Note: the PDK is modified. The flow below ran on ASAP7 with modified .lib files, in which the cells' delays, pin capacitances and power were randomly rescaled. The results are therefore not those of the original ASAP7. The other PDK files (.lef, .gds, wire RC) are unchanged.

--- src/rtl/mem_arb_pkg.sv ---
// Shared types and defaults for the LPDDR2 word-port arbiter.
package mem_arb_pkg;

  // Requester-side word address width; the controller side is narrower.
  localparam int REQ_ADDR_W     = 30;

  localparam int ADDR_W_DEF     = 27;
  localparam int DATA_W_DEF     = 32;
  localparam int TIMEOUT_DEF    = 255;
  localparam int MAX_DBURST_DEF = 4;

  typedef enum logic [1:0] {
    IDLE    = 2'd0,
    ISSUE   = 2'd1,
    RD_WAIT = 2'd2,
    RESP    = 2'd3
  } state_t;

  typedef enum logic {
    GNT_IF = 1'b0,
    GNT_D  = 1'b1
  } grant_t;

  // True when any requester address bit above the controller width is set.
  function automatic logic addr_out_of_range(input logic [REQ_ADDR_W-1:0] addr,
                                             input int addr_w);
    logic oor;
    oor = 1'b0;
    for (int i = 0; i < REQ_ADDR_W; i++) begin
      if ((i >= addr_w) && addr[i]) begin
        oor = 1'b1;
      end
    end
    return oor;
  endfunction

endpackage

--- src/rtl/mem_arb_fairness.sv ---
// Grant decision between fetch and load/store with a bounded starvation
// counter: data normally wins, but fetch is forced through after
// MAX_DBURST consecutive data grants that it had to wait behind.
module mem_arb_fairness
  import mem_arb_pkg::*;
#(
  parameter int MAX_DBURST = MAX_DBURST_DEF
) (
  input  logic clk,
  input  logic rst,
  input  logic if_req,
  input  logic d_req,
  input  logic idle,
  output logic grant
);

  localparam int                CNT_W   = $clog2(MAX_DBURST + 1);
  localparam logic [CNT_W-1:0]  CNT_MAX = CNT_W'(MAX_DBURST);

  logic [CNT_W-1:0] dburst_cnt;
  logic             fetch_starved;

  assign fetch_starved = (dburst_cnt >= CNT_MAX);

  // Combinational grant; only consumed by the top while it sits in IDLE.
  always_comb begin
    grant = GNT_D;
    if (if_req && (!d_req || fetch_starved)) begin
      grant = GNT_IF;
    end
  end

  // Count data grants taken while fetch was waiting; saturate, never wrap.
  always_ff @(posedge clk or negedge rst) begin
    if (!rst) begin
      dburst_cnt <= '0;
    end else if (idle) begin
      if (!if_req || (grant == GNT_IF)) begin
        dburst_cnt <= '0;
      end else if (d_req && !fetch_starved) begin
        dburst_cnt <= dburst_cnt + 1'b1;
      end
    end
  end

endmodule

--- src/rtl/mem_port_arbiter.sv ---
// Serialises fetch and load/store traffic onto the single LPDDR2 word port.
// One transaction in flight at a time; out-of-range addresses and stalled
// reads are completed locally with an error pulse alongside the ack.
module mem_port_arbiter
  import mem_arb_pkg::*;
#(
  parameter int ADDR_W     = ADDR_W_DEF,
  parameter int DATA_W     = DATA_W_DEF,
  parameter int TIMEOUT    = TIMEOUT_DEF,
  parameter int MAX_DBURST = MAX_DBURST_DEF
) (
  input  logic                  clk,
  input  logic                  rst,
  input  logic                  if_req,
  input  logic [REQ_ADDR_W-1:0] if_addr,
  output logic                  if_ack,
  output logic [DATA_W-1:0]     if_rdata,
  input  logic                  d_req,
  input  logic                  d_we,
  input  logic [REQ_ADDR_W-1:0] d_addr,
  input  logic [DATA_W-1:0]     d_wdata,
  output logic                  d_ack,
  output logic [DATA_W-1:0]     d_rdata,
  output logic [ADDR_W-1:0]     lpddr2_address,
  output logic [DATA_W-1:0]     lpddr2_write_data,
  input  logic [DATA_W-1:0]     lpddr2_read_data,
  output logic                  lpddr2_rreq,
  output logic                  lpddr2_wreq,
  input  logic                  lpddr2_wait,
  input  logic                  lpddr2_rvalid,
  output logic                  err_range,
  output logic                  err_timeout,
  output logic                  busy
);

  localparam int               TMO_W     = $clog2(TIMEOUT + 1);
  localparam logic [TMO_W-1:0] TMO_LIMIT = TMO_W'(TIMEOUT);

  state_t                  state;
  logic                    fair_gnt;
  grant_t                  gnt_sel;
  grant_t                  gnt_q;
  logic                    any_req;
  logic [REQ_ADDR_W-1:0]   sel_addr;
  logic                    sel_we;
  logic [DATA_W-1:0]       sel_wdata;
  logic                    sel_oor;
  logic                    we_q;
  logic [DATA_W-1:0]       rdata_q;
  logic                    rng_q;
  logic                    tmo_q;
  logic [TMO_W-1:0]        tmo_cnt;
  logic                    in_flight;
  logic                    tmo_hit;
  logic                    accept;

  mem_arb_fairness #(
    .MAX_DBURST (MAX_DBURST)
  ) u_fairness (
    .clk    (clk),
    .rst    (rst),
    .if_req (if_req),
    .d_req  (d_req),
    .idle   (state == IDLE),
    .grant  (fair_gnt)
  );

  assign any_req   = if_req | d_req;
  assign gnt_sel   = grant_t'(fair_gnt);
  assign sel_oor   = addr_out_of_range(sel_addr, ADDR_W);
  assign in_flight = (state == ISSUE) || (state == RD_WAIT);
  assign tmo_hit   = in_flight && (tmo_cnt == TMO_LIMIT);
  assign accept    = (state == ISSUE) && !lpddr2_wait;
  assign busy      = (state != IDLE);

  // Steer the winning requester's address, direction and write data.
  always_comb begin
    sel_addr  = d_addr;
    sel_we    = d_we;
    sel_wdata = d_wdata;
    if (gnt_sel == GNT_IF) begin
      sel_addr  = if_addr;
      sel_we    = 1'b0;
      sel_wdata = '0;
    end
  end

  // Main FSM: latch the grant in IDLE, drive the controller request, collect read data.
  always_ff @(posedge clk or negedge rst) begin
    if (!rst) begin
      state             <= IDLE;
      gnt_q             <= GNT_IF;
      we_q              <= 1'b0;
      lpddr2_address    <= '0;
      lpddr2_write_data <= '0;
      lpddr2_rreq       <= 1'b0;
      lpddr2_wreq       <= 1'b0;
      rdata_q           <= '0;
      rng_q             <= 1'b0;
      tmo_q             <= 1'b0;
    end else begin
      case (state)
        IDLE: begin
          if (any_req) begin
            gnt_q             <= gnt_sel;
            we_q              <= sel_we;
            lpddr2_address    <= sel_addr[ADDR_W-1:0];
            lpddr2_write_data <= sel_wdata;
            rdata_q           <= '0;
            tmo_q             <= 1'b0;
            if (sel_oor) begin
              // Never reaches the controller; a write is simply dropped.
              rng_q <= 1'b1;
              state <= RESP;
            end else begin
              rng_q       <= 1'b0;
              lpddr2_rreq <= !sel_we;
              lpddr2_wreq <= sel_we;
              state       <= ISSUE;
            end
          end
        end
        ISSUE: begin
          if (tmo_hit) begin
            lpddr2_rreq <= 1'b0;
            lpddr2_wreq <= 1'b0;
            tmo_q       <= 1'b1;
            state       <= RESP;
          end else if (accept) begin
            lpddr2_rreq <= 1'b0;
            lpddr2_wreq <= 1'b0;
            state       <= we_q ? RESP : RD_WAIT;
          end
        end
        RD_WAIT: begin
          if (tmo_hit) begin
            tmo_q <= 1'b1;
            state <= RESP;
          end else if (lpddr2_rvalid) begin
            rdata_q <= lpddr2_read_data;
            state   <= RESP;
          end
        end
        RESP: begin
          state <= IDLE;
        end
        default: begin
          state <= IDLE;
        end
      endcase
    end
  end

  // Cycles spent waiting on the controller; cleared whenever nothing is outstanding.
  always_ff @(posedge clk or negedge rst) begin
    if (!rst) begin
      tmo_cnt <= '0;
    end else if (in_flight) begin
      if (!tmo_hit) begin
        tmo_cnt <= tmo_cnt + 1'b1;
      end
    end else begin
      tmo_cnt <= '0;
    end
  end

  // Ack, read data and error pulses, all issued together on leaving RESP.
  always_ff @(posedge clk or negedge rst) begin
    if (!rst) begin
      if_ack      <= 1'b0;
      d_ack       <= 1'b0;
      if_rdata    <= '0;
      d_rdata     <= '0;
      err_range   <= 1'b0;
      err_timeout <= 1'b0;
    end else begin
      if_ack      <= 1'b0;
      d_ack       <= 1'b0;
      err_range   <= 1'b0;
      err_timeout <= 1'b0;
      if (state == RESP) begin
        err_range   <= rng_q;
        err_timeout <= tmo_q;
        if (gnt_q == GNT_IF) begin
          if_ack   <= 1'b1;
          if_rdata <= rdata_q;
        end else begin
          d_ack   <= 1'b1;
          d_rdata <= rdata_q;
        end
      end
    end
  end

endmodule
--- config.mk ---
export PLATFORM = asap7
export DESIGN_NAME = mem_port_arbiter
export DESIGN_NICKNAME = d
export VERILOG_FILES = /design/src/rtl/mem_arb_pkg.sv /design/src/rtl/mem_arb_fairness.sv /design/src/rtl/mem_port_arbiter.sv
export SDC_FILE = /design/constraint.sdc
export NUM_CORES = 1
export LEC_CHECK = 0
export BUFFER_PORTS_ARGS = -buffer_cell BUFx4_ASAP7_75t_R
export CORE_ASPECT_RATIO = 1.75
export CORE_UTILIZATION = 45
export CORNER = WC
export CTS_BUF_LIST = BUFx8_ASAP7_75t_R
export DETAILED_ROUTE_END_ITERATION = 8
export HOLD_SLACK_MARGIN = 3.0
export PLACE_DENSITY = 0.71
export SLEW_MARGIN = 0
export SYNTH_ARGS = -nofsm -noshare
export SYNTH_HDL_FRONTEND = slang
export SYNTH_SLANG_ARGS = --single-unit
export WC_NLDM_LIB_FILES = /design/modified/asap7sc7p5t_AO_RVT_SS_nldm_211120.lib /design/modified/asap7sc7p5t_INVBUF_RVT_SS_nldm_220122.lib /design/modified/asap7sc7p5t_OA_RVT_SS_nldm_211120.lib /design/modified/asap7sc7p5t_SIMPLE_RVT_SS_nldm_211120.lib /design/modified/asap7sc7p5t_SEQ_RVT_SS_nldm_220123.lib
--- constraint.sdc ---
# times in ps, capacitances in fF
create_clock -name clk -period 790 [get_ports clk]
set_input_delay 118.5 -clock clk [delete_from_list [all_inputs] [get_ports clk]]
set_output_delay 118.5 -clock clk [all_outputs]
set_load 1 [all_outputs]
--- asap7_excerpts/config.mk ---
# From asap7/config.mk (excerpt)
# The design's config.mk overrides what is set with ?=.
export DONT_USE_CELLS          = *x1p*_ASAP7* *xp*_ASAP7*
export DONT_USE_CELLS          += SDF* ICG*
export IO_PLACER_H             ?= M4
export IO_PLACER_V             ?= M5
export MIN_ROUTING_LAYER       ?= M2
export MIN_CLK_ROUTING_LAYER   ?= M4
export MAX_ROUTING_LAYER       ?= M7
--- asap7_excerpts/tech.lef ---
# From asap7/lef/asap7_tech_1x_201209.lef (excerpt)
LAYER M1
  TYPE ROUTING ;
  DIRECTION VERTICAL ;
  PITCH 0.036 ;
  WIDTH 0.018 ;
END M1
LAYER M2
  TYPE ROUTING ;
  DIRECTION HORIZONTAL ;
  WIDTH 0.018 ;
  PITCH 0.045 0.036 ;
END M2
LAYER M3
  TYPE ROUTING ;
  DIRECTION VERTICAL ;
  PITCH 0.036 ;
  WIDTH 0.018 ;
END M3
LAYER M4
  TYPE ROUTING ;
  DIRECTION HORIZONTAL ;
  PITCH 0.048 ;
  WIDTH 0.024 ;
END M4
LAYER M5
  TYPE ROUTING ;
  DIRECTION VERTICAL ;
  PITCH 0.048 ;
  WIDTH 0.024 ;
END M5
LAYER M6
  TYPE ROUTING ;
  DIRECTION HORIZONTAL ;
  PITCH 0.064 ;
  WIDTH 0.032 ;
END M6
LAYER M7
  TYPE ROUTING ;
  DIRECTION VERTICAL ;
  PITCH 0.064 ;
  WIDTH 0.032 ;
  TYPE ROUTING ;
  DIRECTION VERTICAL ;
END M7
# From asap7/lef/asap7sc7p5t_28_R_1x_220121a.lef (excerpt)
SITE asap7sc7p5t
  CLASS CORE ;
  SIZE 0.054 BY 0.270 ;
END asap7sc7p5t
--- asap7_excerpts/setRC.tcl ---
# From asap7/setRC.tcl (excerpt)
# Resistance in kohm and capacitance in fF, per um of wire. Final timing uses extracted values instead.
set_layer_rc -layer M2 -resistance 4.62311E-02 -capacitance 1.84542E-01
set_layer_rc -layer M3 -resistance 3.63251E-02 -capacitance 1.53955E-01
set_layer_rc -layer M4 -resistance 2.03083E-02 -capacitance 1.89434E-01
set_layer_rc -layer M5 -resistance 1.93005E-02 -capacitance 1.71593E-01
set_layer_rc -layer M6 -resistance 1.18619E-02 -capacitance 1.76146E-01
set_layer_rc -layer M7 -resistance 1.25311E-02 -capacitance 1.47030E-01
set_wire_rc -signal -resistance 3.23151E-02 -capacitance 1.73323E-01
set_wire_rc -clock -resistance 5.13971E-02 -capacitance 1.44549E-01
--- asap7_excerpts/modified/cells.lib ---
/* modified .lib (not the original values) */
/* Excerpt of the modified library that the flow read. Cells: for some kinds of gate, the type with
   the most instances after synthesis of the first run. Some cells of the worst setup path after
   layout of the first run are included. Some of that path's arcs have their delay table, with only
   the index points near the path's slews and loads. Where several tables fit an arc's edges, the
   slowest sets its delay; tables that set no delay on this path are left out. The other tables are
   samples, cut to their first index points. All files have the units and conditions of the first.
   Everything else is left out. */
/* /design/modified/asap7sc7p5t_AO_RVT_SS_nldm_211120.lib (modified) */
library (asap7sc7p5t_AO_RVT_SS_nldm_211120) {
  delay_model : table_lookup;
  capacitive_load_unit (1,ff);
  leakage_power_unit : "1pW";
  time_unit : "1ps";
  voltage_unit : "1V";
  input_threshold_pct_fall : 50;
  input_threshold_pct_rise : 50;
  nom_voltage : 0.63;
  output_threshold_pct_fall : 50;
  output_threshold_pct_rise : 50;
  slew_lower_threshold_pct_fall : 10;
  slew_lower_threshold_pct_rise : 10;
  slew_upper_threshold_pct_fall : 90;
  slew_upper_threshold_pct_rise : 90;
  lu_table_template (delay_template_7x7_x1) {
    variable_1 : input_net_transition;
    variable_2 : total_output_net_capacitance;
  }
  cell (AO21x2_ASAP7_75t_R) {
    area : 0.10206;
    pin (Y) {
      direction : output;
      function : "(A1 * A2) + (B)";
      timing () {
        related_pin : "B";
        timing_sense : positive_unate;
        timing_type : combinational;
        when : "(!A1 * A2)";
        cell_rise (delay_template_7x7_x1) {
          index_1 ("20, 40");
          index_2 ("1.44, 2.88, 5.76");
          values ( \
            "25.1858, 29.8865, 38.6274", \
            "31.2298, 35.9485, 44.6815" \
          );
        }
      }
    }
    pin (A1) {
      direction : input;
      capacitance : 0.551;
    }
    pin (A2) {
      direction : input;
      capacitance : 0.566764;
    }
    pin (B) {
      direction : input;
      capacitance : 0.567408;
    }
  }
  cell (AO22x1_ASAP7_75t_R) {
    area : 0.13122;
    leakage_power () {
      value : 2446.39;
    }
    pin (Y) {
      direction : output;
      function : "(A1 * A2) + (B1 * B2)";
    }
    pin (A1) {
      direction : input;
      capacitance : 0.371734;
    }
    pin (A2) {
      direction : input;
      capacitance : 0.407327;
    }
    pin (B1) {
      direction : input;
      capacitance : 0.395697;
    }
    pin (B2) {
      direction : input;
      capacitance : 0.423058;
    }
  }
  cell (AO32x2_ASAP7_75t_R) {
    area : 0.13122;
    pin (Y) {
      direction : output;
      function : "(A1 * A2 * A3) + (B1 * B2)";
      timing () {
        related_pin : "A2";
        timing_sense : positive_unate;
        timing_type : combinational;
        when : "(A1 * A3 * B1 * !B2)";
        cell_rise (delay_template_7x7_x1) {
          index_1 ("160, 320");
          index_2 ("11.52, 23.04, 46.08");
          values ( \
            "100.22, 134.649, 201.929", \
            "118.305, 152.63, 220.173" \
          );
        }
      }
    }
    pin (A1) {
      direction : input;
      capacitance : 0.50633;
    }
    pin (A2) {
      direction : input;
      capacitance : 0.410136;
    }
    pin (A3) {
      direction : input;
      capacitance : 0.460683;
    }
    pin (B1) {
      direction : input;
      capacitance : 0.446159;
    }
    pin (B2) {
      direction : input;
      capacitance : 0.399442;
    }
  }
}
/* /design/modified/asap7sc7p5t_INVBUF_RVT_SS_nldm_220122.lib (modified) */
library (asap7sc7p5t_INVBUF_RVT_SS_nldm_211120) {
  lu_table_template (delay_template_7x7_x1) {
    variable_1 : input_net_transition;
    variable_2 : total_output_net_capacitance;
  }
  power_lut_template (power_template_7x7_x1) {
    variable_1 : input_transition_time;
    variable_2 : total_output_net_capacitance;
  }
  cell (BUFx2_ASAP7_75t_R) {
    area : 0.0729;
    leakage_power () {
      value : 1999.05;
    }
    pin (Y) {
      direction : output;
      function : "A";
      timing () {
        related_pin : "A";
        timing_sense : positive_unate;
        timing_type : combinational;
        cell_rise (delay_template_7x7_x1) {
          index_1 ("5, 10");
          index_2 ("1.44, 2.88");
          values ( \
            "26.6037, 32.3782", \
            "28.6716, 34.4719" \
          );
        }
      }
    }
    pin (A) {
      direction : input;
      capacitance : 0.45585;
    }
  }
  cell (INVx1_ASAP7_75t_R) {
    area : 0.04374;
    leakage_power () {
      value : 1011.24;
    }
    pin (Y) {
      direction : output;
      function : "!A";
      timing () {
        related_pin : "A";
        timing_sense : negative_unate;
        timing_type : combinational;
        cell_rise (delay_template_7x7_x1) {
          index_1 ("40, 80, 160, 320");
          index_2 ("1.44, 2.88, 5.76");
          values ( \
            "17.9736, 24.7269, 37.0824", \
            "24.121, 33.4491, 47.2608", \
            "32.0669, 45.1008, 64.4679", \
            "42.3463, 60.0366, 87.3144" \
          );
        }
      }
      internal_power () {
        related_pin : "A";
        rise_power (power_template_7x7_x1) {
          index_1 ("5, 10, 20");
          index_2 ("0.72, 1.44, 2.88");
          values ( \
            "0.100672, 0.102226, 0.103331", \
            "0.0977945, 0.10001, 0.101312", \
            "0.094497, 0.0960285, 0.0976605" \
          );
        }
      }
    }
    pin (A) {
      direction : input;
      capacitance : 0.567191;
    }
  }
}
/* /design/modified/asap7sc7p5t_OA_RVT_SS_nldm_211120.lib (modified) */
library (asap7sc7p5t_OA_RVT_SS_nldm_211120) {
  lu_table_template (delay_template_7x7_x1) {
    variable_1 : input_net_transition;
    variable_2 : total_output_net_capacitance;
  }
  power_lut_template (power_template_7x7_x1) {
    variable_1 : input_transition_time;
    variable_2 : total_output_net_capacitance;
  }
  cell (OA21x2_ASAP7_75t_R) {
    area : 0.10206;
    leakage_power () {
      value : 2820.12;
    }
    pin (Y) {
      direction : output;
      function : "(A1 * B) + (A2 * B)";
      timing () {
        related_pin : "A1";
        timing_sense : positive_unate;
        timing_type : combinational;
        cell_rise (delay_template_7x7_x1) {
          index_1 ("5, 10, 20");
          index_2 ("1.44, 2.88, 5.76");
          values ( \
            "19.0243, 22.6797, 29.0598", \
            "19.9889, 23.6493, 30.0315", \
            "22.1638, 25.8068, 32.1938" \
          );
        }
      }
      internal_power () {
        related_pin : "B";
        when : "(!A1 * A2)";
        rise_power (power_template_7x7_x1) {
          index_1 ("5, 10");
          index_2 ("1.44, 2.88, 5.76");
          values ( \
            "0.1115, 0.116398, 0.120961", \
            "0.10994, 0.114665, 0.119307" \
          );
        }
      }
    }
    pin (A1) {
      direction : input;
      capacitance : 0.456574;
    }
    pin (A2) {
      direction : input;
      capacitance : 0.483202;
    }
    pin (B) {
      direction : input;
      capacitance : 0.473131;
    }
  }
}
/* /design/modified/asap7sc7p5t_SIMPLE_RVT_SS_nldm_211120.lib (modified) */
library (asap7sc7p5t_SIMPLE_RVT_SS_nldm_211120) {
  lu_table_template (delay_template_7x7_x1) {
    variable_1 : input_net_transition;
    variable_2 : total_output_net_capacitance;
  }
  cell (AND2x2_ASAP7_75t_R) {
    area : 0.08748;
    pin (Y) {
      direction : output;
      function : "(A * B)";
      timing () {
        related_pin : "B";
        timing_sense : positive_unate;
        timing_type : combinational;
        cell_rise (delay_template_7x7_x1) {
          index_1 ("20, 40, 80");
          index_2 ("5.76, 11.52, 23.04, 46.08");
          values ( \
            "47.0877, 65.3917, 101.376, 173.04", \
            "53.1473, 71.4421, 107.464, 179.244", \
            "62.4325, 80.8076, 116.788, 188.478" \
          );
        }
      }
    }
    pin (A) {
      direction : input;
      capacitance : 0.362472;
    }
    pin (B) {
      direction : input;
      capacitance : 0.397214;
    }
  }
  cell (AND3x1_ASAP7_75t_R) {
    area : 0.08748;
    leakage_power () {
      value : 2910.05;
    }
    pin (Y) {
      direction : output;
      function : "(A * B * C)";
      timing () {
        related_pin : "C";
        timing_sense : positive_unate;
        timing_type : combinational;
        cell_rise (delay_template_7x7_x1) {
          index_1 ("80, 160, 320");
          index_2 ("0.72, 1.44");
          values ( \
            "45.921, 51.7972", \
            "54.969, 61.1203", \
            "67.9141, 74.5837" \
          );
        }
      }
    }
    pin (A) {
      direction : input;
      capacitance : 0.444421;
    }
    pin (B) {
      direction : input;
      capacitance : 0.414018;
    }
    pin (C) {
      direction : input;
      capacitance : 0.413378;
    }
  }
  cell (NAND2x1_ASAP7_75t_R) {
    area : 0.08748;
    leakage_power () {
      value : 1132.09;
    }
    pin (Y) {
      direction : output;
      function : "(!A) + (!B)";
      timing () {
        related_pin : "A";
        timing_sense : negative_unate;
        timing_type : combinational;
        cell_rise (delay_template_7x7_x1) {
          index_1 ("5, 10, 20");
          index_2 ("0.72, 1.44");
          values ( \
            "16.002, 21.076", \
            "17.7597, 22.8772", \
            "21.5415, 26.628" \
          );
        }
      }
    }
    pin (A) {
      direction : input;
      capacitance : 0.813911;
    }
    pin (B) {
      direction : input;
      capacitance : 0.813511;
    }
  }
  cell (NOR2x1_ASAP7_75t_R) {
    area : 0.08748;
    leakage_power () {
      value : 2596.86;
    }
    pin (Y) {
      direction : output;
      function : "(!A * !B)";
      timing () {
        related_pin : "A";
        timing_sense : negative_unate;
        timing_type : combinational;
        cell_rise (delay_template_7x7_x1) {
          index_1 ("5, 10");
          index_2 ("0.72, 1.44");
          values ( \
            "15.3392, 20.4543", \
            "17.1345, 22.2875" \
          );
        }
      }
    }
    pin (A) {
      direction : input;
      capacitance : 0.78037;
    }
    pin (B) {
      direction : input;
      capacitance : 0.793193;
    }
  }
  cell (OR3x1_ASAP7_75t_R) {
    area : 0.08748;
    leakage_power () {
      value : 1129.64;
    }
    pin (Y) {
      direction : output;
      function : "(A) + (B) + (C)";
      timing () {
        related_pin : "A";
        timing_sense : positive_unate;
        timing_type : combinational;
        cell_rise (delay_template_7x7_x1) {
          index_1 ("5, 10");
          index_2 ("0.72, 1.44, 2.88");
          values ( \
            "16.3632, 20.5085, 28.452", \
            "17.8466, 22.0124, 29.9932" \
          );
        }
      }
    }
    pin (A) {
      direction : input;
      capacitance : 0.42836;
    }
    pin (B) {
      direction : input;
      capacitance : 0.398504;
    }
    pin (C) {
      direction : input;
      capacitance : 0.398911;
    }
  }
  cell (TIEHIx1_ASAP7_75t_R) {
    area : 0.04374;
    leakage_power () {
      value : 1.28651;
    }
    pin (H) {
      direction : output;
      function : "1";
    }
  }
  cell (XOR2x2_ASAP7_75t_R) {
    area : 0.16038;
    leakage_power () {
      value : 3456.11;
    }
    pin (Y) {
      direction : output;
      function : "(A * !B) + (!A * B)";
      timing () {
        related_pin : "A";
        timing_sense : positive_unate;
        timing_type : combinational;
        when : "!B";
        cell_rise (delay_template_7x7_x1) {
          index_1 ("5, 10, 20");
          index_2 ("1.44, 2.88");
          values ( \
            "33.6925, 39.92", \
            "35.1781, 41.3923", \
            "37.7373, 43.9513" \
          );
        }
      }
    }
    pin (A) {
      direction : input;
      capacitance : 0.906563;
    }
    pin (B) {
      direction : input;
      capacitance : 0.964237;
    }
  }
}
/* /design/modified/asap7sc7p5t_SEQ_RVT_SS_nldm_220123.lib (modified) */
library (asap7sc7p5t_SEQ_RVT_SS_nldm_220123) {
  lu_table_template (delay_template_7x7) {
    variable_1 : input_net_transition;
    variable_2 : total_output_net_capacitance;
  }
  power_lut_template (passive_power_template_7x1) {
    variable_1 : input_transition_time;
  }
  cell (DFFASRHQNx1_ASAP7_75t_R) {
    area : 0.37908;
    leakage_power () {
      value : 6527.16;
    }
    pin (QN) {
      direction : output;
      function : "IQN";
      timing () {
        related_pin : "CLK";
        timing_sense : non_unate;
        timing_type : rising_edge;
        cell_fall (delay_template_7x7) {
          index_1 ("10, 20, 40");
          index_2 ("5.76, 11.52, 23.04");
          values ( \
            "116.183, 146.269, 199.714", \
            "119.58, 149.647, 203.152", \
            "125.928, 156.027, 209.514" \
          );
        }
      }
    }
    pin (CLK) {
      direction : input;
      capacitance : 0.407943;
      internal_power () {
        when : "(!D * !RESETN * !SETN * !QN)";
        rise_power (passive_power_template_7x1) {
          index_1 ("5, 10, 20");
          values ( \
            "0.250476, 0.248621, 0.245683" \
          );
        }
      }
    }
    pin (D) {
      direction : input;
      capacitance : 0.496142;
    }
    pin (RESETN) {
      direction : input;
      capacitance : 0.661783;
    }
    pin (SETN) {
      direction : input;
      capacitance : 0.964825;
    }
    ff (IQN,IQNN) {
      clear : "!SETN";
      clocked_on : "CLK";
      next_state : "!D";
      preset : "!RESETN";
    }
  }
}
Results with the modified .lib:
== The excerpt's cells in the synthesized netlist of the first run ==
{| class="wikitable"
|+ Instances and area
! cell type !! count !! total area (µm²)
|-
| INVx1 || 200 || 8.748
|-
| DFFASRHQNx1 || 178 || 67.476
|-
| OA21x2 || 69 || 7.042
|-
| BUFx2 || 42 || 3.062
|-
| OR3x1 || 41 || 3.587
|-
| AND3x1 || 37 || 3.237
|-
| NAND2x1 || 33 || 2.887
|-
| AO22x1 || 32 || 4.199
|-
| AO21x2 || 30 || 3.062
|-
| NOR2x1 || 10 || 0.875
|-
| AND2x2 || 8 || 0.700
|-
| XOR2x2 || 2 || 0.321
|-
| AO32x2 || 1 || 0.131
|-
| TIEHIx1 || 1 || 0.044
|-
| other types (17) || 134 || 14.463
|-
| all cells || 818 || 119.833
|}

== Slew, load and delay along the final worst setup path of the first run ==
With extracted wires. A load is pins plus wire; the timer also models wire resistance, so a delay can differ from the table's value at that load.

* Path type: register to register
* Clock arrival at the launching flip-flop: 100.9 ps

{| class="wikitable"
|+ Arc by arc
! cell type !! timing arc !! edge in and out !! wire delay to the input (ps) !! slew at the input (ps) !! output load (fF) !! cell delay (ps)
|-
| DFFASRHQNx1 || CLK->QN || rise->fall || 0.0 || 30.1 || 7.05 || 129.0
|-
| INVx1 || A->Y || fall->rise || 1.3 || 94.3 || 2.18 || 30.6
|-
| AND2x2 || B->Y || rise->rise || 0.1 || 37.8 || 21.45 || 99.4
|-
| AO32x2 || A2->Y || rise->rise || 0.5 || 163.9 || 20.76 || 125.5
|-
| AND3x1 || C->Y || rise->rise || 5.2 || 154.0 || 0.72 || 54.2
|-
| AO21x2 || B->Y || rise->rise || 0.1 || 22.7 || 0.69 || 23.5
|}

* Arrival: 570.5 ps
* Required time: 861.5 ps
* Setup slack: 291.1 ps

Results with the modified .lib:
==> flow_summary.toml, run 1 <==
[flow_run]
maxCapViolCount = 0

[sta]
final.setup.tns_ps = 0
timing.final.ws_setup_ps = 291
hold_viol = 0
rsz0062_at_grt = "no"
slew_violations = 0
worst_pin_slew_ps = 277
slew_headroom = 0.135
period_minus_slack_ps = 499
setup_viol = 0
fmax_mhz = 2000
fin_worst_skew_ps = 7.21
post-route-period-util = 0.632

[placed_design]
dp_cells = 1365
hpwlAfterDp_um = 2060
port_buffers = 260
place.gp.congestion = 0.562
post-place-ws_ps = 300

[global_routing]
use_m4 = 0.0595
gr-usage-m3 = 0.210
grt_busiest_layer = "M3"
grt_pass1_vias = 8088
grt_util_m2 = 0.183
track_usage = 0.101
grt_pass1_wl_um = 4280
grt_overflow = 0
grt_max_degree = 87

[pwr]
ir_worst_vdd_mv = 2.67
power.leakage_uw = 2.07
power.density_mw_per_mm2 = 7330

[finish]
fin_nets = 1357
diodes = 0
instances_no_fill = 1397
drive_gt1_frac = 0.383
area_delta_synth_final_pct = 33.5
final_util = 0.612

[worst_setup_path]
worst-endpoint-arrival_ps = 570
critical_path_required_ps = 862
r2r_cells = 5
crit_path_end_kind = "register"
crit_fanout = 35
path_class = "reg2reg"
regToRegSetupSlack_ps = 291
startpoint_type = "register"

[yosys]
ys_top_cells_by_count = "INVx1 (200), DFFASRHQNx1 (178), OA21x2 (69), BUFx2 (42), OR3x1 (41)"
synth-seq-cells = 178
syn_area_um2 = 120
synthDistinctLibCells = 31
synth_cells = 818
synth_top_cell_by_area = "DFFASRHQNx1"
yosysMostFrequentCell = "INVx1"
yosysSeqAreaShare = 0.563
synth.top_cell.area_share = 0.563
avgSynthCellArea_um2 = 0.146
ys_warn_count = 1
synth-async-reset-ratio = 1.00
synth_ff_type = "DFFASRHQNx1"
synth.area.top_cells = "DFFASRHQNx1 (56%), INVx1 (7.3%), OA21x2 (5.9%)"

[clocking]
root_buffer = "BUFx8"
cts_resized = 0
cts_hold_buf = 0
cts.sinks = 178
cts_tree = "built"
htree_levels = 4
path_clk_slew_ps = 30
cts_setup_buffers = 0
numCtsBuffers = 17
clock_path_buffers = 2
clk_latency_ps = 101

[worst_hold_path]
min_path_type = "in2async"

[floorplanning]
die_height_um = 23.6
num_rows = 79
die_x_um = 14.3
core_um2 = 261
initial_core_util = 0.458
ios = 261
dieArea_um2 = 338

[routing]
viasPerCell = 6.08
route.detailed.drc = 0
ant_nets = 0
vias = 8496
dr.pass1.iters = 4
drt_iter0_drc = 190
routed_wl_um = 2740
wl_per_cell_um = 1.96

[outcome]
status = "completed"
==> cell families after synthesis <==
logic type | count (synthesis) | share of synthesized area
AO/OA/AOI/OAI | 214 | 0.198
AND/OR/NAND/NOR | 170 | 0.126
XOR/XNOR | 2 | 0.00268
other | 1 | 0.000365
flip-flops | 178 | 0.563
buffers and inverters | 253 | 0.110
==> final timing paths <==
| path | startpoint | to |
|---|---|---|
| worst min-delay path | rst | lpddr2_address[25]$_DFFE_PN0P_ |
| worst max register to register | state[1]$_DFFE_PN0P_ | rdata_q[3]$_DFFE_PN0P_ |
| worst min register to register | lpddr2_address[24]$_DFFE_PN0P_ | lpddr2_address[24]$_DFFE_PN0P_ |
| min in group clk | d_wdata[12] | lpddr2_write_data[12]$_DFFE_PN0P_ |
| worst max-delay path | state[1]$_DFFE_PN0P_ | rdata_q[3]$_DFFE_PN0P_ |
| max in group asynchronous | rst | lpddr2_write_data[23]$_DFFE_PN0P_ |
==> power by group <==
group	switching (uW)	internal [uW]
logic	213	331
clock network	78.0	97.0
registers	39.8	412
==> layout by cell type (no fill, tap or decap), drive strengths merged <==
cell type / n
AOI221: 1
OA211: 32
AOI21: 29
NAND2: 33
DFFASRHQN: 178
AND3: 37
NOR2: 10
XOR2: 2
OR3: 41
CKINVDC: 2
AO22: 32
OR4: 2
OAI21: 3
AND2: 8
TIEHI: 178
INV: 211
OA21: 69
OAI22: 1
AO32: 2
OR2: 36
AND4: 1
OR5: 1
AO21: 45
BUF: 284
NOR3: 1
==> worst max-delay path, cell delays in order, from the launching register on <==
cell         delay, ps
DFFASRHQNx1        129
INVx1               31
AND2x2              99
AO32x2             126
AND3x1              54
AO21x2              24
==> flip-flops by register name (all words and copies together) (netlist names) <==
register / count
d_ack: 1
d_rdata: 32
err_range: 1
err_timeout: 1
gnt_q: 1
if_ack: 1
if_rdata: 32
lpddr2_address: 27
lpddr2_rreq: 1
lpddr2_wreq: 1
lpddr2_write_data: 32
rdata_q: 32
rng_q: 1
state: 2
tmo_cnt: 8
tmo_q: 1
u_fairness.dburst_cnt: 3
we_q: 1
==> stage by stage <==
stage | hold WS, ps | area (um2) | total power (uW)
finish | 27.2 | 160 | 1170
global route | 22.2 | 160 | 1220
CTS | 33.0 | 160 | 1180
detailed placement | 76.0 | 155 | 1010
global placement | 74.6 | 155 | 1000
floorplan | 67.2 | 128 | 799
==> layer usage <==
metal / routed length [um] / vias up
M3: 1380 / 523
M2: 856 / 4600
M6: 0 / 0
M1: - / 3222
M5: 160 / 0
M4: 346 / 151
M7: 0 / -
==> final cells by class <==
cell class,instances,area (um2)
tap,158,4.61
inverter,200,8.75
multi-input combinational,386,39.1
sequential,178,67.5
tie,178,7.79
timing repair buffer,265,27.2
clock inverter,13,1.78
fill,1368,101
clock buffer,19,3.32
No activity file was read; power rests on OpenSTA's default activity.
==> run 2, diff against run 1 <==
==> constraint.sdc (replaced) <==
# times in ps, capacitances in fF
create_clock -name clk -period 474 [get_ports clk]
set_input_delay 71.1 -clock clk [delete_from_list [all_inputs] [get_ports clk]]
set_output_delay 71.1 -clock clk [all_outputs]
set_load 1 [all_outputs]
Results with the modified .lib:
==> flow_summary.toml, run 2 (synthesis results as in run 1) <==
[finish]
layout_commonest_cell = "BUFx4"
area_delta_synth_final_pct = 33.5
diodes = 0
fill_cells = 1437
final_cell_mix = "BUFx4 (259), INVx1 (202), DFFASRHQNx1 (178), TIEHIx1 (178), OA21x2 (69)"
fin_nets = 1367
final_cell_area_um2 = 160
drive_gt1_frac = 0.385

[pwr]
p_int_uw = 1400
seqPwrFrac = 0.390
netSwitchingFraction = 0.274
power.leakage_uw = 2.07
power.share.combinational = 0.476
switchingPower_uw = 529
ir_worst_vdd_mv = 3.57
clkPwrFrac = 0.134
power.density_mw_per_mm2 = 12100

[worst_setup_path]
crit_fanout = 32
r2r_start = "tmo_cnt[1]$_DFFE_PN0P_"
crit_path_end_kind = "register"
path_class = "reg2reg"
timing.rr.end = "rdata_q[18]$_DFFE_PN0P_"
r2r_cells = 5
startpoint_type = "register"
worst-endpoint-arrival_ps = 525
regToRegSetupSlack_ps = 40
critical_path_required_ps = 565

[clocking]
clk_latency_ps = 99
htree_levels = 4
root_buffer = "BUFx8"
cts.sinks = 178
numCtsBuffers = 17
clock_path_buffers = 2
path_clk_slew_ps = 27
cts_tree = "built"

[placed_design]
place.gp.congestion = 0.559
hpwlAfterDp_um = 2040
port_buffers = 260
postPlaceCellArea_um2 = 156
post-place-ws_ps = 46.2

[sta]
post-route-period-util = 0.916
fmax_mhz = 2300
whs_ps = 12.6
rsz0062_at_grt = "no"
fin_worst_skew_ps = 5.58
worst_pin_slew_ps = 252
hold_viol = 0
timing.final.ws_setup_ps = 39.7
slew_headroom = 0.212
period_minus_slack_ps = 434
final.setup.tns_ps = 0
setup_viol = 0
slew_violations = 0

[floorplanning]
die_height_um = 23.6
initial_core_util = 0.458
core_um2 = 261
ios = 261
dieArea_um2 = 338
num_rows = 79
die_x_um = 14.3

[global_routing]
grt_pass1_wl_um = 4180
grt_overflow = 0
grt_max_degree = 73
track_usage = 0.0980
grt_pass1_vias = 7965

[routing]
vias = 8403
wl_per_cell_um = 1.90
dr.pass1.iters = 3
viasPerCell = 5.99
route.detailed.drc = 0
ant_nets = 0
drt_iter0_drc = 139
routed_wl_um = 2670

[worst_hold_path]
worst_hold_startpoint = "d_wdata[30]"
worstHoldPathCells = 2
whs_endpoint = "lpddr2_write_data[30]$_DFFE_PN0P_"
min_path_type = "in2reg"

[outcome]
status = "completed"

[flow_run]
maxCapViolCount = 0
run 2: changes by cell type in the layout (fill, tap and decap cells not counted), moves of 2 or more:
cell / before / now
BUFx6f: 2 / 7
INVx6: 3 / 0
BUFx3: 3 / 7
INVx5: 5 / 0
INVx1: 200 / 202
INVx2: 0 / 5
run 2: repair_timing:
item,in CTS,in global routing
resized for setup,0,0
hold buffers,1,0
setup buffers,0,0
endpoints found under the hold margin,28,0
run 2: worst max path at each step:
stage,startpoint,to,slack (ps),cells after the start
after floorplan,tmo_cnt[0]$_DFFE_PN0P_,rdata_q[10]$_DFFE_PN0P_,56,8
after global placement,tmo_cnt[0]$_DFFE_PN0P_,rdata_q[15]$_DFFE_PN0P_,55,5
after detailed placement,tmo_cnt[1]$_DFFE_PN0P_,rdata_q[9]$_DFFE_PN0P_,46,5
after CTS,tmo_cnt[0]$_DFFE_PN0P_,rdata_q[18]$_DFFE_PN0P_,42,5
after global routing,tmo_cnt[1]$_DFFE_PN0P_,rdata_q[20]$_DFFE_PN0P_,27,5
final,tmo_cnt[1]$_DFFE_PN0P_,rdata_q[18]$_DFFE_PN0P_,40,5
run 2: layout make-up:
type | count | area [um2] | area share
Multi-Input combinational cell | 386 | 39.1 | 0.245
Timing Repair Buffer | 275 | 28.3 | 0.177
Clock buffer | 19 | 3.32 | 0.0208
Inverter | 200 | 8.75 | 0.0547
Clock inverter | 9 | 0.539 | 0.00337
Sequential cell | 178 | 67.5 | 0.422
Tap cell | 158 | 4.61 | 0.0288
Tie cell | 178 | 7.79 | 0.0487
run 2: critical path, cell delays in order (launching register included):
cell         delay (ps)
DFFASRHQNx1         101
OR5x1                90
OR2x6                49
AO32x2               99
AND3x1               46
AO21x2               35
run 2: through the flow:
stage	util	cells	power (uW)
floorplan	-	995	1330
CTS	0.612	1403	1940
detailed placement	0.597	1374	1690
global route	0.612	1403	2000
global placement	0.597	1374	1680
finish	0.612	1403	1930
run 2: metal layers:
metal / GRT usage / up-vias / routed length [um]
M1: - / 3238 / -
M4: 0.0568 / 152 / 333
M5: 0.0495 / 0 / 170
M2: 0.185 / 4489 / 864
M3: 0.195 / 524 / 1300
M6: 0 / 0 / 0
M7: 0 / - / 0
run 2: power groups by stage:
stage | Clock, uW | Sequential (uW) | Combinational [uW]
finish | 258 | 752 | 918
global route | 273 | 760 | 967
CTS | 262 | 753 | 928
detailed placement | 0 | 762 | 924
global placement | 0 | 761 | 919
floorplan | 0 | 752 | 579
==> run 3, diff against run 2 <==
--- a/config.mk
+++ b/config.mk
@@ -5,13 +5,12 @@
 export SDC_FILE = /design/constraint.sdc
 export NUM_CORES = 1
 export LEC_CHECK = 0
-export BUFFER_PORTS_ARGS = -buffer_cell BUFx4_ASAP7_75t_R
+export BUFFER_PORTS_ARGS = -buffer_cell BUFx2_ASAP7_75t_R
 export CORE_ASPECT_RATIO = 1.75
 export CORE_UTILIZATION = 45
 export CORNER = WC
 export CTS_BUF_LIST = BUFx8_ASAP7_75t_R
 export DETAILED_ROUTE_END_ITERATION = 8
-export HOLD_SLACK_MARGIN = 3.0
 export PLACE_DENSITY = 0.71
 export SLEW_MARGIN = 0
 export SYNTH_ARGS = -nofsm -noshare
Results with the modified .lib:
==> flow_summary.toml, run 3 (synthesis results as in run 1) <==
[outcome]
status = "completed"

[pwr]
clkPwrFrac = 0.150
netSwitchingFraction = 0.295
seqPwrFrac = 0.411
power.share.combinational = 0.439
power.density_mw_per_mm2 = 11800
power.leakage_uw = 1.90
ir_worst_vdd_mv = 3.90
p_int_uw = 1290
switchingPower_uw = 541

[worst_hold_path]
min_path_type = "in2reg"

[floorplanning]
die_height_um = 23.6
die_x_um = 14.3
dieArea_um2 = 338
ios = 261
num_rows = 79
core_um2 = 261
initial_core_util = 0.458

[clocking]
cts_tree = "built"
clock_path_buffers = 2
path_clk_slew_ps = 28
cts.sinks = 178
numCtsBuffers = 17
clk_latency_ps = 100
htree_levels = 4
cts_setup_buffers = 0
root_buffer = "BUFx8"

[global_routing]
grt_pass1_wl_um = 4160
grt_max_degree = 71
grt_overflow = 0
grt_pass1_vias = 8145
track_usage = 0.0974

[worst_setup_path]
critical_path_required_ps = 566
worst-endpoint-arrival_ps = 529
startpoint_type = "register"
crit_path_end_kind = "register"
path_class = "reg2reg"
regToRegSetupSlack_ps = 37
crit_fanout = 32

[sta]
rsz0062_at_grt = "no"
final.setup.tns_ps = 0
post-route-period-util = 0.922
worst_pin_slew_ps = 259
period_minus_slack_ps = 437
hold_viol = 0
slew_violations = 0
fmax_mhz = 2290
setup_viol = 0
fin_worst_skew_ps = 6.76
slew_headroom = 0.190
timing.final.ws_setup_ps = 36.9

[finish]
final_cell_mix = "BUFx2 (292), INVx1 (201), DFFASRHQNx1 (178), TIEHIx1 (178), OA21x2 (69)"
diodes = 0
seqCellArea_um2 = 67.5
fin_nets = 1398
instances_no_fill = 1437
multi_input_area_um2 = 39.1
layout_commonest_cell = "BUFx2"
fill_cells = 1402
area_delta_synth_final_pct = 29.6
final_cell_area_um2 = 155
drive_gt1_frac = 0.402

[routing]
wl_per_cell_um = 1.85
ant_nets = 0
viasPerCell = 6.01
dr.pass1.iters = 4
vias = 8634
route.detailed.drc = 0
routed_wl_um = 2650
drt_iter0_drc = 210

[placed_design]
hpwlAfterDp_um = 1980
port_buffers = 260
dp_cells = 1373
post-place-ws_ps = 47.5
postPlaceCellArea_um2 = 148
place.gp.congestion = 0.547

[flow_run]
maxCapViolCount = 0
-- run 3: cell count changes in the layout (fill, tap and decap cells not counted) --
| cell | change |
|---|---|
| BUFx2 | +291 |
| INVx5 | +4 |
| BUFx3 | -1 |
| BUFx4 | -259 |
| INVx1 | -1 |
| CKINVDCx5p33 | +1 |
| INVx2 | -2 |
| INVx4 | +1 |
-- run 3: worst paths after layout --
kind / from / endpoint / cells past startpoint
max in group asynchronous: rst / rdata_q[4]$_DFFE_PN0P_ / 3
max: tmo_cnt[0]$_DFFE_PN0P_ / rdata_q[17]$_DFFE_PN0P_ / 5
max reg2reg: tmo_cnt[0]$_DFFE_PN0P_ / rdata_q[17]$_DFFE_PN0P_ / 5
min reg2reg: tmo_q$_DFFE_PN0P_ / tmo_q$_DFFE_PN0P_ / 1
min: d_addr[20] / lpddr2_address[20]$_DFFE_PN0P_ / 4
min in group asynchronous: rst / lpddr2_address[17]$_DFFE_PN0P_ / 2
-- run 3: power groups by stage --
stage / clock (uW) / sequential [uW] / combinational [uW]
after floorplan: 0 / 752 / 579
after global placement: 0 / 762 / 797
after detailed placement: 0 / 764 / 804
after CTS: 278 / 755 / 811
after global routing: 289 / 762 / 851
final: 274 / 754 / 804
-- run 3: layer usage --
layer	up-vias	global-route usage	routed length, um	part of all wire
M7	-	0	0	0
M6	0	0	0	0
M5	0	0.0391	130	0.049
M4	130	0.0527	306	0.12
M3	508	0.202	1330	0.50
M2	4693	0.187	887	0.33
M1	3303	-	-	-
-- run 3: stage by stage --
step           hold WS (ps)  power, uW  utilization
6_report               9.12       1830        0.594
5_1_grt                1.77       1900        0.594
4_1_cts                4.56       1840        0.594
3_5_place_dp           71.6       1570        0.567
3_3_place_gp           70.4       1560        0.567
2_1_floorplan          45.1       1330            -
-- run 3: worst max-delay path: stages, from the launching register on --
cell,delay (ps)
DFFASRHQNx1,104
OR5x1,87
OR2x6,50
AO32x2,98
AND3x1,46
AO21x2,34
-- run 3: layout make-up --
class	instances	share of cell area
clock buffer	19	0.0214
clock inverter	12	0.00770
inverter	200	0.0563
multi-input combinational	386	0.252
sequential	178	0.435
tap	158	0.0297
tie	178	0.0501
timing repair buffer	306	0.148
-- run 3: what timing repair did --
action | CTS | global route
hold buffers | 33 | 0
resized for setup | 0 | 0
hold endpoints to repair | 69 | 0
